The PDK used here is ASAP7 with modified .lib files: the timing, capacitance and power values were changed, while the .lef, .gds and wire RC files are unchanged. All results below are for the modified .lib, and differ from what the original PDK gives.

===== config.mk =====
export PLATFORM = asap7
export DESIGN_NAME = mem_stage
export DESIGN_NICKNAME = d
export VERILOG_FILES = /design/src/rtl/mem_stage_pkg.sv /design/src/rtl/mem_stage_load_extend.sv /design/src/rtl/mem_stage.sv
export SDC_FILE = /design/constraint.sdc
export NUM_CORES = 1
export LEC_CHECK = 0
export BUFFER_PORTS_ARGS = -buffer_cell BUFx2_ASAP7_75t_R
export CAP_MARGIN = 25
export CORE_MARGIN = 0.5
export CORE_UTILIZATION = 30
export CORNER = TC
export DETAILED_ROUTE_END_ITERATION = 16
export HOLD_SLACK_MARGIN = 2.0
export MAX_ROUTING_LAYER = M5
export PLACE_DENSITY_LB_ADDON = 0.08
export SYNTH_ARGS = -nofsm -noshare
export SYNTH_HDL_FRONTEND = slang
export SYNTH_SLANG_ARGS = --single-unit
export TC_NLDM_LIB_FILES = /design/modified/asap7sc7p5t_AO_RVT_TT_nldm_211120.lib /design/modified/asap7sc7p5t_INVBUF_RVT_TT_nldm_220122.lib /design/modified/asap7sc7p5t_OA_RVT_TT_nldm_211120.lib /design/modified/asap7sc7p5t_SIMPLE_RVT_TT_nldm_211120.lib /design/modified/asap7sc7p5t_SEQ_RVT_TT_nldm_220123.lib

===== constraint.sdc =====
# times in ps, capacitances in fF
create_clock -name clk -period 785 [get_ports clk]
set_clock_uncertainty 10 [all_clocks]
set_input_delay 117.75 -clock clk [delete_from_list [all_inputs] [get_ports clk]]
set_output_delay 117.75 -clock clk [all_outputs]
set_load 0.5 [all_outputs]

===== src/rtl/mem_stage_pkg.sv =====
// mem_stage_pkg: shared encodings for the memory-access stage.
//   - datapath widths (address, word, request count, response code)
//   - MEMOP_* op classes from execute
//   - RV32 load/store funct3 encodings
//   - MEM_COUNT_* request sizes and MEM_CODE_* response codes used by
//     memory_interface
//   - funct3_to_count(): funct3 -> request size
//   - stage_state_t: occupancy of the single result slot
package mem_stage_pkg;

  localparam int ADDR_W      = 32;
  localparam int WORD_W      = 32;
  localparam int MEM_COUNT_W = 2;
  localparam int MEM_CODE_W  = 3;
  localparam int MEMOP_W     = 2;

  localparam logic [MEMOP_W-1:0] MEMOP_NONE  = 2'd0;
  localparam logic [MEMOP_W-1:0] MEMOP_LOAD  = 2'd1;
  localparam logic [MEMOP_W-1:0] MEMOP_STORE = 2'd2;

  localparam logic [2:0] F3_B  = 3'b000;
  localparam logic [2:0] F3_H  = 3'b001;
  localparam logic [2:0] F3_W  = 3'b010;
  localparam logic [2:0] F3_BU = 3'b100;
  localparam logic [2:0] F3_HU = 3'b101;

  localparam logic [MEM_COUNT_W-1:0] MEM_COUNT_NONE = 2'd0;
  localparam logic [MEM_COUNT_W-1:0] MEM_COUNT_BYTE = 2'd1;
  localparam logic [MEM_COUNT_W-1:0] MEM_COUNT_HALF = 2'd2;
  localparam logic [MEM_COUNT_W-1:0] MEM_COUNT_WORD = 2'd3;

  localparam logic [MEM_CODE_W-1:0] MEM_CODE_NONE       = 3'd0;
  localparam logic [MEM_CODE_W-1:0] MEM_CODE_READ       = 3'd1;
  localparam logic [MEM_CODE_W-1:0] MEM_CODE_WRITE      = 3'd2;
  localparam logic [MEM_CODE_W-1:0] MEM_CODE_MISALIGNED = 3'd3;
  localparam logic [MEM_CODE_W-1:0] MEM_CODE_FAULT      = 3'd4;

  typedef enum logic [1:0] {
    ST_EMPTY = 2'd0,
    ST_RESP  = 2'd1,
    ST_HOLD  = 2'd2
  } stage_state_t;

  // Only funct3[1:0] carries the size; bit 2 is the unsigned flag for loads.
  function automatic logic [MEM_COUNT_W-1:0] funct3_to_count(input logic [2:0] funct3);
    case (funct3[1:0])
      2'b00:   return MEM_COUNT_BYTE;
      2'b01:   return MEM_COUNT_HALF;
      2'b10:   return MEM_COUNT_WORD;
      default: return MEM_COUNT_NONE;
    endcase
  endfunction

endpackage


===== src/rtl/mem_stage_load_extend.sv =====
// mem_stage_load_extend: combinational load-data formatter.
//   funct3 : RV32 load funct3 (LB, LH, LW, LBU, LHU)
//   raw    : zero-extended read data from memory_interface
//   ext    : sign- or zero-extended writeback word
module mem_stage_load_extend
  import mem_stage_pkg::*;
(
  input  logic [2:0]        funct3,
  input  logic [WORD_W-1:0] raw,
  output logic [WORD_W-1:0] ext
);

  logic signed [7:0]        byte_s;
  logic signed [15:0]       half_s;
  logic signed [WORD_W-1:0] byte_sx;
  logic signed [WORD_W-1:0] half_sx;

  assign byte_s  = raw[7:0];
  assign half_s  = raw[15:0];
  assign byte_sx = WORD_W'(byte_s);
  assign half_sx = WORD_W'(half_s);

  always_comb begin
    ext = raw;
    case (funct3)
      F3_B:    ext = byte_sx;
      F3_H:    ext = half_sx;
      F3_BU:   ext = {{(WORD_W-8){1'b0}}, raw[7:0]};
      F3_HU:   ext = {{(WORD_W-16){1'b0}}, raw[15:0]};
      default: ext = raw;
    endcase
  end

endmodule


===== src/rtl/mem_stage.sv =====
// mem_stage: memory-access stage between execute and writeback.
//   Execute side : i_valid/o_ready handshake, i_op, i_funct3, i_addr,
//                  i_wr_data, i_alu_result, i_rd, i_rd_we, i_flush
//   Memory side  : o_req_* drive memory_interface combinationally in the
//                  accept cycle; i_res_rd_data/i_res_code arrive one cycle later
//   Writeback    : o_valid/i_ready handshake, o_rd, o_rd_we, o_wb_data,
//                  o_exc, o_exc_code
// One op is tracked at a time: it issues on accept, its result is formatted
// from the live response in RESP, and is latched into HOLD if writeback stalls
// because the memory response is gone the following cycle.
module mem_stage
  import mem_stage_pkg::*;
#(
  parameter int REG_ADDR_W = 5
) (
  input  logic                   clk,
  input  logic                   aresetn,
  input  logic                   i_valid,
  output logic                   o_ready,
  input  logic [MEMOP_W-1:0]     i_op,
  input  logic [2:0]             i_funct3,
  input  logic [ADDR_W-1:0]      i_addr,
  input  logic [WORD_W-1:0]      i_wr_data,
  input  logic [WORD_W-1:0]      i_alu_result,
  input  logic [REG_ADDR_W-1:0]  i_rd,
  input  logic                   i_rd_we,
  input  logic                   i_flush,
  output logic [ADDR_W-1:0]      o_req_addr,
  output logic [WORD_W-1:0]      o_req_wr_data,
  output logic [MEM_COUNT_W-1:0] o_req_count,
  output logic                   o_req_wr_en,
  input  logic [WORD_W-1:0]      i_res_rd_data,
  input  logic [MEM_CODE_W-1:0]  i_res_code,
  output logic                   o_valid,
  input  logic                   i_ready,
  output logic [REG_ADDR_W-1:0]  o_rd,
  output logic                   o_rd_we,
  output logic [WORD_W-1:0]      o_wb_data,
  output logic                   o_exc,
  output logic [MEM_CODE_W-1:0]  o_exc_code
);

  stage_state_t state;

  logic accept;
  logic issue;

  logic [MEMOP_W-1:0]    op_p1;
  logic [2:0]            funct3_p1;
  logic [REG_ADDR_W-1:0] rd_p1;
  logic                  rd_we_p1;
  logic [WORD_W-1:0]     alu_p1;

  logic                  rd_we_fmt;
  logic [WORD_W-1:0]     wb_fmt;
  logic                  exc_fmt;
  logic [MEM_CODE_W-1:0] code_fmt;
  logic [WORD_W-1:0]     load_ext;

  logic [REG_ADDR_W-1:0] rd_p2;
  logic                  rd_we_p2;
  logic [WORD_W-1:0]     wb_p2;
  logic                  exc_p2;
  logic [MEM_CODE_W-1:0] code_p2;

  // Stage 0: accept from execute and drive the memory request.
  // Gating with aresetn keeps the request port quiet while reset is held.
  assign o_ready = aresetn && ((state == ST_EMPTY) || (state == ST_RESP && i_ready));
  assign accept  = i_valid && o_ready && !i_flush;
  assign issue   = accept && (i_op == MEMOP_LOAD || i_op == MEMOP_STORE);

  assign o_req_addr    = issue ? i_addr : '0;
  assign o_req_wr_data = issue ? i_wr_data : '0;
  assign o_req_count   = issue ? funct3_to_count(i_funct3) : MEM_COUNT_NONE;
  assign o_req_wr_en   = issue && (i_op == MEMOP_STORE);

  // Stage 1: format the live response against the registered slot.
  mem_stage_load_extend u_load_extend (
    .funct3 (funct3_p1),
    .raw    (i_res_rd_data),
    .ext    (load_ext)
  );

  always_comb begin
    rd_we_fmt = 1'b0;
    wb_fmt    = '0;
    exc_fmt   = 1'b0;
    code_fmt  = MEM_CODE_NONE;
    case (op_p1)
      MEMOP_LOAD: begin
        if (i_res_code == MEM_CODE_READ) begin
          wb_fmt    = load_ext;
          rd_we_fmt = rd_we_p1;
        end else begin
          exc_fmt  = 1'b1;
          code_fmt = i_res_code;
        end
      end
      MEMOP_STORE: begin
        if (i_res_code != MEM_CODE_WRITE) begin
          exc_fmt  = 1'b1;
          code_fmt = i_res_code;
        end
      end
      default: begin
        wb_fmt    = alu_p1;
        rd_we_fmt = rd_we_p1;
      end
    endcase
  end

  always_ff @(posedge clk or negedge aresetn) begin
    if (!aresetn) begin
      state     <= ST_EMPTY;
      op_p1     <= MEMOP_NONE;
      funct3_p1 <= '0;
      rd_p1     <= '0;
      rd_we_p1  <= 1'b0;
      alu_p1    <= '0;
      rd_p2     <= '0;
      rd_we_p2  <= 1'b0;
      wb_p2     <= '0;
      exc_p2    <= 1'b0;
      code_p2   <= MEM_CODE_NONE;
    end else begin
      if (accept) begin
        op_p1     <= i_op;
        funct3_p1 <= i_funct3;
        rd_p1     <= i_rd;
        rd_we_p1  <= i_rd_we;
        alu_p1    <= i_alu_result;
      end
      // Stage 2: capture the formatted result before the response disappears.
      if (state == ST_RESP && !i_ready) begin
        rd_p2    <= rd_p1;
        rd_we_p2 <= rd_we_fmt;
        wb_p2    <= wb_fmt;
        exc_p2   <= exc_fmt;
        code_p2  <= code_fmt;
      end
      if (i_flush) begin
        state <= ST_EMPTY;
      end else begin
        case (state)
          ST_EMPTY: if (accept) state <= ST_RESP;
          ST_RESP: begin
            if (!i_ready)     state <= ST_HOLD;
            else if (!accept) state <= ST_EMPTY;
          end
          ST_HOLD:  if (i_ready) state <= ST_EMPTY;
          default:  state <= ST_EMPTY;
        endcase
      end
    end
  end

  always_comb begin
    o_valid    = 1'b0;
    o_rd       = '0;
    o_rd_we    = 1'b0;
    o_wb_data  = '0;
    o_exc      = 1'b0;
    o_exc_code = MEM_CODE_NONE;
    case (state)
      ST_RESP: begin
        o_valid    = !i_flush;
        o_rd       = rd_p1;
        o_rd_we    = rd_we_fmt;
        o_wb_data  = wb_fmt;
        o_exc      = exc_fmt;
        o_exc_code = code_fmt;
      end
      ST_HOLD: begin
        o_valid    = !i_flush;
        o_rd       = rd_p2;
        o_rd_we    = rd_we_p2;
        o_wb_data  = wb_p2;
        o_exc      = exc_p2;
        o_exc_code = code_p2;
      end
      default: ;
    endcase
  end

endmodule

===== asap7_excerpts/config.mk =====
# Some lines of asap7/config.mk
# A value set with ?= is a default, which the design's own settings replace.
export DONT_USE_CELLS          = *x1p*_ASAP7* *xp*_ASAP7*
export DONT_USE_CELLS          += SDF* ICG*
export IO_PLACER_H             ?= M4
export IO_PLACER_V             ?= M5
export PLACE_DENSITY ?= 0.60
export MIN_ROUTING_LAYER       ?= M2
export MIN_CLK_ROUTING_LAYER   ?= M4
export MAX_ROUTING_LAYER       ?= M7

===== asap7_excerpts/tech.lef =====
# Some lines of asap7/lef/asap7_tech_1x_201209.lef
LAYER M1
  TYPE ROUTING ;
  DIRECTION VERTICAL ;
  PITCH 0.036 ;
  WIDTH 0.018 ;
END M1
LAYER M2
  TYPE ROUTING ;
  DIRECTION HORIZONTAL ;
  WIDTH 0.018 ;
  PITCH 0.045 0.036 ;
END M2
LAYER M3
  TYPE ROUTING ;
  DIRECTION VERTICAL ;
  PITCH 0.036 ;
  WIDTH 0.018 ;
END M3
LAYER M4
  TYPE ROUTING ;
  DIRECTION HORIZONTAL ;
  PITCH 0.048 ;
  WIDTH 0.024 ;
END M4
LAYER M5
  TYPE ROUTING ;
  DIRECTION VERTICAL ;
  PITCH 0.048 ;
  WIDTH 0.024 ;
END M5
LAYER M6
  TYPE ROUTING ;
  DIRECTION HORIZONTAL ;
  PITCH 0.064 ;
  WIDTH 0.032 ;
END M6
LAYER M7
  TYPE ROUTING ;
  DIRECTION VERTICAL ;
  PITCH 0.064 ;
  WIDTH 0.032 ;
  TYPE ROUTING ;
  DIRECTION VERTICAL ;
END M7
# Some lines of asap7/lef/asap7sc7p5t_28_R_1x_220121a.lef
SITE asap7sc7p5t
  CLASS CORE ;
  SIZE 0.054 BY 0.270 ;
END asap7sc7p5t

===== asap7_excerpts/setRC.tcl =====
# Some lines of asap7/setRC.tcl
# Resistance in kohm and capacitance in fF, per um of wire. Final timing uses extracted values instead.
set_layer_rc -layer M2 -resistance 4.62311E-02 -capacitance 1.84542E-01
set_layer_rc -layer M3 -resistance 3.63251E-02 -capacitance 1.53955E-01
set_layer_rc -layer M4 -resistance 2.03083E-02 -capacitance 1.89434E-01
set_layer_rc -layer M5 -resistance 1.93005E-02 -capacitance 1.71593E-01
set_layer_rc -layer M6 -resistance 1.18619E-02 -capacitance 1.76146E-01
set_layer_rc -layer M7 -resistance 1.25311E-02 -capacitance 1.47030E-01
set_wire_rc -signal -resistance 3.23151E-02 -capacitance 1.73323E-01
set_wire_rc -clock -resistance 5.13971E-02 -capacitance 1.44549E-01

===== asap7_excerpts/modified/cells.lib =====
/* modified .lib (not the original values) */
/* An excerpt, not the whole library; the values are the modified ones that the flow read. It holds,
   for a selection of cell families, the type with the most total area after synthesis. Some cells
   of the worst setup path after layout are included. Some of that path's arcs have their delay
   table, with only the index points near the path's slews and loads. Of an arc's conditions, only
   those that set its delay on the path are kept. Further tables are examples, with their first few
   index points only. Units and nominal conditions, the same in each file, are given once. Other
   cells, attributes and tables are omitted. */
/* /design/modified/asap7sc7p5t_AO_RVT_TT_nldm_211120.lib (modified) */
library (asap7sc7p5t_AO_RVT_TT_nldm_211120) {
  delay_model : table_lookup;
  capacitive_load_unit (1,ff);
  leakage_power_unit : "1pW";
  time_unit : "1ps";
  voltage_unit : "1V";
  nom_voltage : 0.7;
  lu_table_template (delay_template_7x7_x1) {
    variable_1 : input_net_transition;
    variable_2 : total_output_net_capacitance;
  }
  power_lut_template (power_template_7x7_x1) {
    variable_1 : input_transition_time;
    variable_2 : total_output_net_capacitance;
  }
  cell (AO21x1_ASAP7_75t_R) {
    area : 0.08748;
    leakage_power () {
      value : 83.7198;
    }
    pin (Y) {
      direction : output;
      function : "(A1 * A2) + (B)";
      internal_power () {
        related_pin : "B";
        when : "(!A1 * !A2)";
        rise_power (power_template_7x7_x1) {
          index_1 ("5, 10");
          index_2 ("0.72, 1.44, 2.88");
          values ( \
            "0.0747933, 0.0777932, 0.0802493", \
            "0.0717149, 0.0745454, 0.0770917" \
          );
        }
      }
    }
    pin (A1) {
      direction : input;
      capacitance : 0.4337;
    }
    pin (A2) {
      direction : input;
      capacitance : 0.444616;
    }
    pin (B) {
      direction : input;
      capacitance : 0.445175;
    }
  }
  cell (AO221x1_ASAP7_75t_R) {
    area : 0.1458;
    pin (Y) {
      direction : output;
      function : "(A1 * A2) + (B1 * B2) + (C)";
      timing () {
        related_pin : "B2";
        timing_sense : positive_unate;
        timing_type : combinational;
        when : "(A1 * !A2 * B1 * !C)";
        cell_rise (delay_template_7x7_x1) {
          index_1 ("20, 40, 80");
          index_2 ("0.72, 1.44");
          values ( \
            "32.2818, 36.8702", \
            "37.1133, 41.8061", \
            "44.5066, 49.3474" \
          );
        }
      }
    }
    pin (A1) {
      direction : input;
      capacitance : 0.36809;
    }
    pin (A2) {
      direction : input;
      capacitance : 0.341333;
    }
    pin (B1) {
      direction : input;
      capacitance : 0.403912;
    }
    pin (B2) {
      direction : input;
      capacitance : 0.378264;
    }
    pin (C) {
      direction : input;
      capacitance : 0.375693;
    }
  }
}
/* /design/modified/asap7sc7p5t_INVBUF_RVT_TT_nldm_220122.lib (modified) */
library (asap7sc7p5t_INVBUF_RVT_TT_nldm_211120) {
  lu_table_template (delay_template_7x7_x1) {
    variable_1 : input_net_transition;
    variable_2 : total_output_net_capacitance;
  }
  cell (BUFx2_ASAP7_75t_R) {
    area : 0.0729;
    leakage_power () {
      value : 110.505;
    }
    pin (Y) {
      direction : output;
      function : "A";
      timing () {
        related_pin : "A";
        timing_sense : positive_unate;
        timing_type : combinational;
        cell_rise (delay_template_7x7_x1) {
          index_1 ("10, 20");
          index_2 ("1.44, 2.88, 5.76");
          values ( \
            "24.6197, 28.8903, 36.8952", \
            "28.87, 33.1695, 40.9956" \
          );
        }
      }
    }
    pin (A) {
      direction : input;
      capacitance : 0.502222;
    }
  }
  cell (INVx1_ASAP7_75t_R) {
    area : 0.04374;
    leakage_power () {
      value : 29.6721;
    }
    pin (Y) {
      direction : output;
      function : "!A";
      timing () {
        related_pin : "A";
        timing_sense : negative_unate;
        timing_type : combinational;
        cell_rise (delay_template_7x7_x1) {
          index_1 ("40, 80, 160");
          index_2 ("0.72, 1.44");
          values ( \
            "14.1209, 18.6287", \
            "18.9754, 25.311", \
            "25.7087, 34.4742" \
          );
        }
      }
    }
    pin (A) {
      direction : input;
      capacitance : 0.570334;
    }
  }
}
/* /design/modified/asap7sc7p5t_OA_RVT_TT_nldm_211120.lib (modified) */
library (asap7sc7p5t_OA_RVT_TT_nldm_211120) {
  lu_table_template (delay_template_7x7_x1) {
    variable_1 : input_net_transition;
    variable_2 : total_output_net_capacitance;
  }
  cell (OA21x2_ASAP7_75t_R) {
    area : 0.10206;
    leakage_power () {
      value : 156.483;
    }
    pin (Y) {
      direction : output;
      function : "(A1 * B) + (A2 * B)";
      timing () {
        related_pin : "A1";
        timing_sense : positive_unate;
        timing_type : combinational;
        cell_rise (delay_template_7x7_x1) {
          index_1 ("5, 10");
          index_2 ("1.44, 2.88");
          values ( \
            "20.6142, 24.2184", \
            "22.1006, 25.7024" \
          );
        }
      }
    }
    pin (A1) {
      direction : input;
      capacitance : 0.571325;
    }
    pin (A2) {
      direction : input;
      capacitance : 0.602438;
    }
    pin (B) {
      direction : input;
      capacitance : 0.589834;
    }
  }
}
/* /design/modified/asap7sc7p5t_SIMPLE_RVT_TT_nldm_211120.lib (modified) */
library (asap7sc7p5t_SIMPLE_RVT_TT_nldm_211120) {
  lu_table_template (delay_template_7x7_x1) {
    variable_1 : input_net_transition;
    variable_2 : total_output_net_capacitance;
  }
  power_lut_template (power_template_7x7_x1) {
    variable_1 : input_transition_time;
    variable_2 : total_output_net_capacitance;
  }
  cell (AND2x4_ASAP7_75t_R) {
    area : 0.1458;
    pin (Y) {
      direction : output;
      function : "(A * B)";
      timing () {
        related_pin : "B";
        timing_sense : positive_unate;
        timing_type : combinational;
        cell_rise (delay_template_7x7_x1) {
          index_1 ("160, 320");
          index_2 ("5.76, 11.52, 23.04");
          values ( \
            "65.9872, 75.0002, 91.436", \
            "80.9567, 90.4397, 106.894" \
          );
        }
      }
    }
    pin (A) {
      direction : input;
      capacitance : 0.889853;
    }
    pin (B) {
      direction : input;
      capacitance : 0.858183;
    }
  }
  cell (AND3x1_ASAP7_75t_R) {
    area : 0.08748;
    leakage_power () {
      value : 102.775;
    }
    pin (Y) {
      direction : output;
      function : "(A * B * C)";
    }
    pin (A) {
      direction : input;
      capacitance : 0.513087;
    }
    pin (B) {
      direction : input;
      capacitance : 0.481123;
    }
    pin (C) {
      direction : input;
      capacitance : 0.480492;
    }
  }
  cell (NAND2x1_ASAP7_75t_R) {
    area : 0.08748;
    leakage_power () {
      value : 70.2513;
    }
    pin (Y) {
      direction : output;
      function : "(!A) + (!B)";
      timing () {
        related_pin : "A";
        timing_sense : negative_unate;
        timing_type : combinational;
        cell_rise (delay_template_7x7_x1) {
          index_1 ("5, 10, 20");
          index_2 ("0.72, 1.44, 2.88");
          values ( \
            "13.2827, 17.0769, 24.4772", \
            "15.4784, 19.3971, 26.7727", \
            "20.1609, 24.0058, 31.4728" \
          );
        }
      }
    }
    pin (A) {
      direction : input;
      capacitance : 0.970379;
    }
    pin (B) {
      direction : input;
      capacitance : 0.970524;
    }
  }
  cell (NOR2x1_ASAP7_75t_R) {
    area : 0.08748;
    leakage_power () {
      value : 83.7041;
    }
    pin (Y) {
      direction : output;
      function : "(!A * !B)";
      timing () {
        related_pin : "A";
        timing_sense : negative_unate;
        timing_type : combinational;
        cell_rise (delay_template_7x7_x1) {
          index_1 ("5, 10, 20");
          index_2 ("0.72, 1.44");
          values ( \
            "14.434, 18.7974", \
            "16.7724, 21.1703", \
            "20.4852, 25.3788" \
          );
        }
      }
      internal_power () {
        related_pin : "B";
        rise_power (power_template_7x7_x1) {
          index_1 ("5, 10, 20");
          index_2 ("0.72, 1.44, 2.88");
          values ( \
            "0.177903, 0.18139, 0.183895", \
            "0.172263, 0.177628, 0.179116", \
            "0.16839, 0.171249, 0.174425" \
          );
        }
      }
    }
    pin (A) {
      direction : input;
      capacitance : 0.831129;
    }
    pin (B) {
      direction : input;
      capacitance : 0.844259;
    }
  }
  cell (OR3x1_ASAP7_75t_R) {
    area : 0.08748;
    leakage_power () {
      value : 61.2476;
    }
    pin (Y) {
      direction : output;
      function : "(A) + (B) + (C)";
      timing () {
        related_pin : "A";
        timing_sense : positive_unate;
        timing_type : combinational;
        cell_rise (delay_template_7x7_x1) {
          index_1 ("5, 10, 20");
          index_2 ("0.72, 1.44");
          values ( \
            "12.3734, 15.2195", \
            "13.9318, 16.7725", \
            "16.6055, 19.4531" \
          );
        }
      }
    }
    pin (A) {
      direction : input;
      capacitance : 0.443632;
    }
    pin (B) {
      direction : input;
      capacitance : 0.414797;
    }
    pin (C) {
      direction : input;
      capacitance : 0.415011;
    }
  }
  cell (TIEHIx1_ASAP7_75t_R) {
    area : 0.04374;
    leakage_power () {
      value : 0.482258;
    }
    pin (H) {
      direction : output;
      function : "1";
    }
  }
  cell (XOR2x2_ASAP7_75t_R) {
    area : 0.16038;
    leakage_power () {
      value : 196.222;
    }
    pin (Y) {
      direction : output;
      function : "(A * !B) + (!A * B)";
      timing () {
        related_pin : "A";
        timing_sense : positive_unate;
        timing_type : combinational;
        when : "!B";
        cell_rise (delay_template_7x7_x1) {
          index_1 ("5, 10");
          index_2 ("1.44, 2.88");
          values ( \
            "21.9495, 25.672", \
            "23.0989, 26.8189" \
          );
        }
      }
    }
    pin (A) {
      direction : input;
      capacitance : 0.745878;
    }
    pin (B) {
      direction : input;
      capacitance : 0.787345;
    }
  }
}
/* /design/modified/asap7sc7p5t_SEQ_RVT_TT_nldm_220123.lib (modified) */
library (asap7sc7p5t_SEQ_RVT_TT_nldm_220123) {
  lu_table_template (delay_template_7x7) {
    variable_1 : input_net_transition;
    variable_2 : total_output_net_capacitance;
  }
  power_lut_template (passive_power_template_7x1) {
    variable_1 : input_transition_time;
  }
  cell (DFFASRHQNx1_ASAP7_75t_R) {
    area : 0.37908;
    leakage_power () {
      value : 173.133;
    }
    pin (QN) {
      direction : output;
      function : "IQN";
      timing () {
        related_pin : "CLK";
        timing_sense : non_unate;
        timing_type : rising_edge;
        cell_fall (delay_template_7x7) {
          index_1 ("20, 40");
          index_2 ("1.44, 2.88, 5.76");
          values ( \
            "77.7568, 88.9366, 105.457", \
            "84.7247, 95.9079, 112.434" \
          );
        }
      }
    }
    pin (CLK) {
      direction : input;
      capacitance : 0.453641;
      internal_power () {
        when : "(!D * !RESETN * !SETN * !QN)";
        rise_power (passive_power_template_7x1) {
          index_1 ("5, 10");
          values ( \
            "0.213611, 0.211286" \
          );
        }
      }
    }
    pin (D) {
      direction : input;
      capacitance : 0.550445;
    }
    pin (RESETN) {
      direction : input;
      capacitance : 0.724994;
    }
    pin (SETN) {
      direction : input;
      capacitance : 1.05786;
    }
    ff (IQN,IQNN) {
      clear : "!SETN";
      clocked_on : "CLK";
      next_state : "!D";
      preset : "!RESETN";
    }
  }
}

The following results are with the modified .lib, not the original.
== Use of the excerpt's cells after synthesis ==
{| class="wikitable"
|+ Instances and area
! cell type !! number !! area of all instances (um^2)
|-
| DFFASRHQNx1 || 87 || 32.980
|-
| NOR2x1 || 91 || 7.961
|-
| AO21x1 || 55 || 4.811
|-
| AO221x1 || 32 || 4.666
|-
| AND3x1 || 53 || 4.636
|-
| BUFx2 || 60 || 4.374
|-
| OA21x2 || 25 || 2.552
|-
| INVx1 || 26 || 1.137
|-
| NAND2x1 || 11 || 0.962
|-
| XOR2x2 || 3 || 0.481
|-
| OR3x1 || 4 || 0.350
|-
| AND2x4 || 2 || 0.292
|-
| TIEHIx1 || 1 || 0.044
|-
| other types (17) || 150 || 18.021
|-
| total || 600 || 83.266
|}

== Cell delays on the worst setup path of the routed design ==
With extracted wires. A load is pins plus wire; the timer also models wire resistance, so a delay can differ from the table's value at that load.

* Path kind: reg-to-output
* Launch clock arrival: 85.6 ps

{| class="wikitable"
|+ Arcs
! cell type !! pins !! transitions !! input wire delay (ps) !! input transition (ps) !! load (fF) !! cell delay (ps) !! output arrival (ps)
|-
| DFFASRHQNx1 || CLK->QN || rise->fall || 0.0 || 32.5 || 5.58 || 108.2 || 193.8
|-
| INVx1 || A->Y || fall->rise || 1.5 || 70.6 || 1.16 || 21.4 || 216.7
|-
| AND5x1 || B->Y || rise->rise || 0.1 || 24.6 || 17.77 || 151.3 || 368.0
|-
| AND2x4 || B->Y || rise->rise || 0.8 || 240.3 || 9.13 || 77.1 || 445.9
|-
| AO221x1 || B2->Y || rise->rise || 4.6 || 46.3 || 0.78 || 38.7 || 489.2
|-
| BUFx2 || A->Y || rise->rise || 0.1 || 19.4 || 0.60 || 26.1 || 515.4
|}

* Arrival: 515.4 ps
* Data required time: 657.3 ps
* Setup slack: 141.8 ps

The following results are with the modified .lib, not the original.
==> results by group <==
Finish
  – Commonest non-fill, non-tap cell in the layout: BUFx2
  – Layout Nets: 1,021
  – Layout area overhead: 25.2%
  – ANT cells: 0
  – Share of cells above drive strength 1: 40.5%
  – Fill count: 1,410
  – Design area: 104 sq um
  – Highest-count cells in the layout ignoring fill and taps: 257 x BUFx2, 91 x NOR2x1, 87 x DFFASRHQNx1, 87 x TIEHIx1, 55 x AO21x1

CTS
  – CTS sink count: 87
  – CTS H-tree lvls: 3
  – Clock Tree Root: BUFx4
  – Clk Latency, worst-skew pair: 88 ps
  – Maximum root-to-sink buffer count: 2
  – CTS clk-pin slew, worst paths: 37 ps
  – CTS tree: built
  – CTS Buf Count: 9
  – Post-CTS Setup Inserts: 0

Worst setup path
  – Crit path cell chain: INVx1 -> AND5x1 -> AND2x4 -> AO221x1 -> BUFx2
  – Crit-path max FO: 16
  – CP endpoint kind: primary output
  – Critical path arrival: 515 ps
  – CP required: 657 ps
  – CP peak stage delay: 151 ps
  – Critical setup path kind: flop to primary output
  – Setup crit start kind: flop
  – Critical-path top delay cell: AND5x1

Synth
  – Post-synth top area cell: DFFASRHQNx1
  – YS warnings: 1
  – Sequential-to-total area share from yosys stat: 39.6%
  – Post-synth cell types: 30
  – Synthesized netlist cell count: 600
  – Flops & latches, synth: 87
  – Yosys top cell area share: 39.6%
  – Top cells by area, synth: DFFASRHQNx1 40%, NOR2x1 9.6%, AO21x1 5.8%
  – Mapped cell area: 83.3 sq um
  – Post-Syn Area per Cell: 0.139 sq um

Routing
  – WL M4: 241 microns
  – DR pass1 iterations: 4
  – Total Wirelength: 2300 microns
  – Antenna Nets Post-Route: 0
  – Initial drt markers: 103
  – WL M2: 911 microns
  – Routed WL per cell: 2.30 microns
  – WL M3: 1060 microns
  – Routed vias/inst: 6.88
  – DRC violations left: 0
  – Via count: 6,883

STA
  – Final Setup Violations: 0
  – Max Slew Vio Count: 0
  – Final WS setup: 142 ps
  – Relative slew slack: 24.7%
  – Final Hold Viols: 0
  – Slew at the pin with the worst max-slew slack: 241 ps
  – Final min period: 643 ps
  – Setup tns final: 0 ps
  – Final period util: 81.9%
  – Unrepaired setup endpoints after global routing: no
  – Fmax: 1550 MHz

Power
  – Cell Pwr Density: 3340 nW/um^2
  – Combinational share of power: 34.9%
  – Switching Power: 0.137 mW
  – Leak pwr: 60.8 nW
  – Flop pwr share: 42.9%
  – Int Pwr: 0.212 mW
  – Sw Ratio: 39.2%
  – VDD IR max: 0.00103 V
  – Power share of the clock group: 22.3%

Global route
  – Grt ovf: 0
  – Pin count of the biggest net entering global routing: 85
  – Global-route wire length before repair: 3490 microns
  – Vias in the first global route: 6,843
  – Total Routing Usage GR: 11.7%

Hold path
  – HP Class: primary input to async pin

Floorplan
  – Chip Height: 17.7 microns
  – # IOs: 258
  – Die X: 17.7 microns
  – Die area: 312 sq um
  – Initial core utilization: 30.5%
  – Rows: 61
  – Core Footprint: 273 sq um

Outcome
  – Status: finished clean

Run
  – Max_cap viols: 0

Place
  – Placed instance area: 102 sq um
  – Post-DP HPWL: 1710 microns
  – Routability Congestion: 0.680
  – IO Port Bufs: 257
  – DP Worst Slack: 205 ps
-- registers in the layout (all words and copies together) (netlist names) --
name / count
op_p1: 2
alu_p1: 32
rd_we_p1: 1
exc_p2: 1
wb_p2: 32
funct3_p1: 3
rd_p1: 5
rd_p2: 5
code_p2: 3
rd_we_p2: 1
state: 2
-- stage by stage --
stage	hold WS, ps	instances	utilization (%)	power [mW]
2_1_floorplan	56.8	686	-	0.252
6_report	29.7	1001	38.2	0.349
5_1_grt	24.3	1001	38.2	0.366
4_1_cts	5.06	1000	38.2	0.352
3_5_place_dp	58.8	984	37.5	0.274
3_3_place_gp	58.5	984	37.5	0.273
-- Yosys cell counts, drive strengths merged --
master	number
AND2	25
OAI22	16
OA21	25
OR3	4
AOI22	16
AO22	20
AO32	2
AND4	1
INV	26
AND5	1
AO21	55
XOR2	3
AOI21	21
AO221	32
XNOR2	1
DFFASRHQN	87
NAND2	11
OA211	2
TIEHI	1
OR2	1
NOR2	91
BUF	90
AND3	69
-- critical path, delay by kind of cell (launching register included) --
| family | cells | cell delay, ps |
|---|---|---|
| compound gates | 1 | 39 |
| simple gates | 2 | 228 |
| buf+inv | 2 | 48 |
| flops | 1 | 108 |
-- path summary, 6_finish.rpt --
path                                  to        startpoint  depth (start not counted)  slack, ps
setup / recovery           o_wb_data[23]          op_p1[0]                          5        142
hold / removal                 alu_p1[2]           aresetn                          2         30
min in group clk              alu_p1[11]  i_alu_result[11]                          2         37
max in group asynchronous     alu_p1[22]           aresetn                          3        594
setup reg to reg               wb_p2[17]          op_p1[0]                          4        350
hold reg to reg                wb_p2[10]         wb_p2[10]                          1         58
-- power by group through the flow --
| stage | clock network, mW | logic [mW] | registers, mW |
|---|---|---|---|
| after floorplan | 0 | 0.103 | 0.149 |
| after global placement | 0 | 0.120 | 0.152 |
| after detailed placement | 0 | 0.122 | 0.153 |
| after CTS | 0.0803 | 0.122 | 0.150 |
| after global routing | 0.0839 | 0.130 | 0.152 |
| final | 0.0776 | 0.122 | 0.149 |
-- kinds of logic after synthesis --
group | share of synthesized area (%)
AO/OA/AOI/OAI | 26.7
buffers and inverters | 10.8
other | 0.0525
XOR/XNOR | 0.770
AND/OR/NAND/NOR | 22.0
flip-flops | 39.6
-- layout make-up --
cell class	count	area (sq um)	area share, %
Tie cell	87	3.81	3.65
Timing Repair Buffer	267	19.8	19.0
Multi-Input combinational cell	396	41.2	39.6
Clock inverter	3	0.277	0.266
Tap cell	122	3.56	3.41
Inverter	26	1.14	1.09
Sequential cell	87	33.0	31.6
Clock buffer	13	1.47	1.41
-- routing by layer --
layer / vias to the layer above / track usage (%) / share of wire (%)
M1: 2536 / - / -
M2: 3727 / 20.7 / 40
M3: 515 / 17.5 / 46
M4: 105 / 3.56 / 10
M5: 0 / 2.65 / 3.9
M6: 0 / - / 0
M7: - / - / 0
-- repair_timing --
| item | CTS | global route |
|---|---|---|
| resized for setup | 0 | 0 |
| hold buffers | 0 | 1 |
| endpoints found under the hold margin | 0 | 4 |
Note: power is estimated with default switching activity, not from simulation.
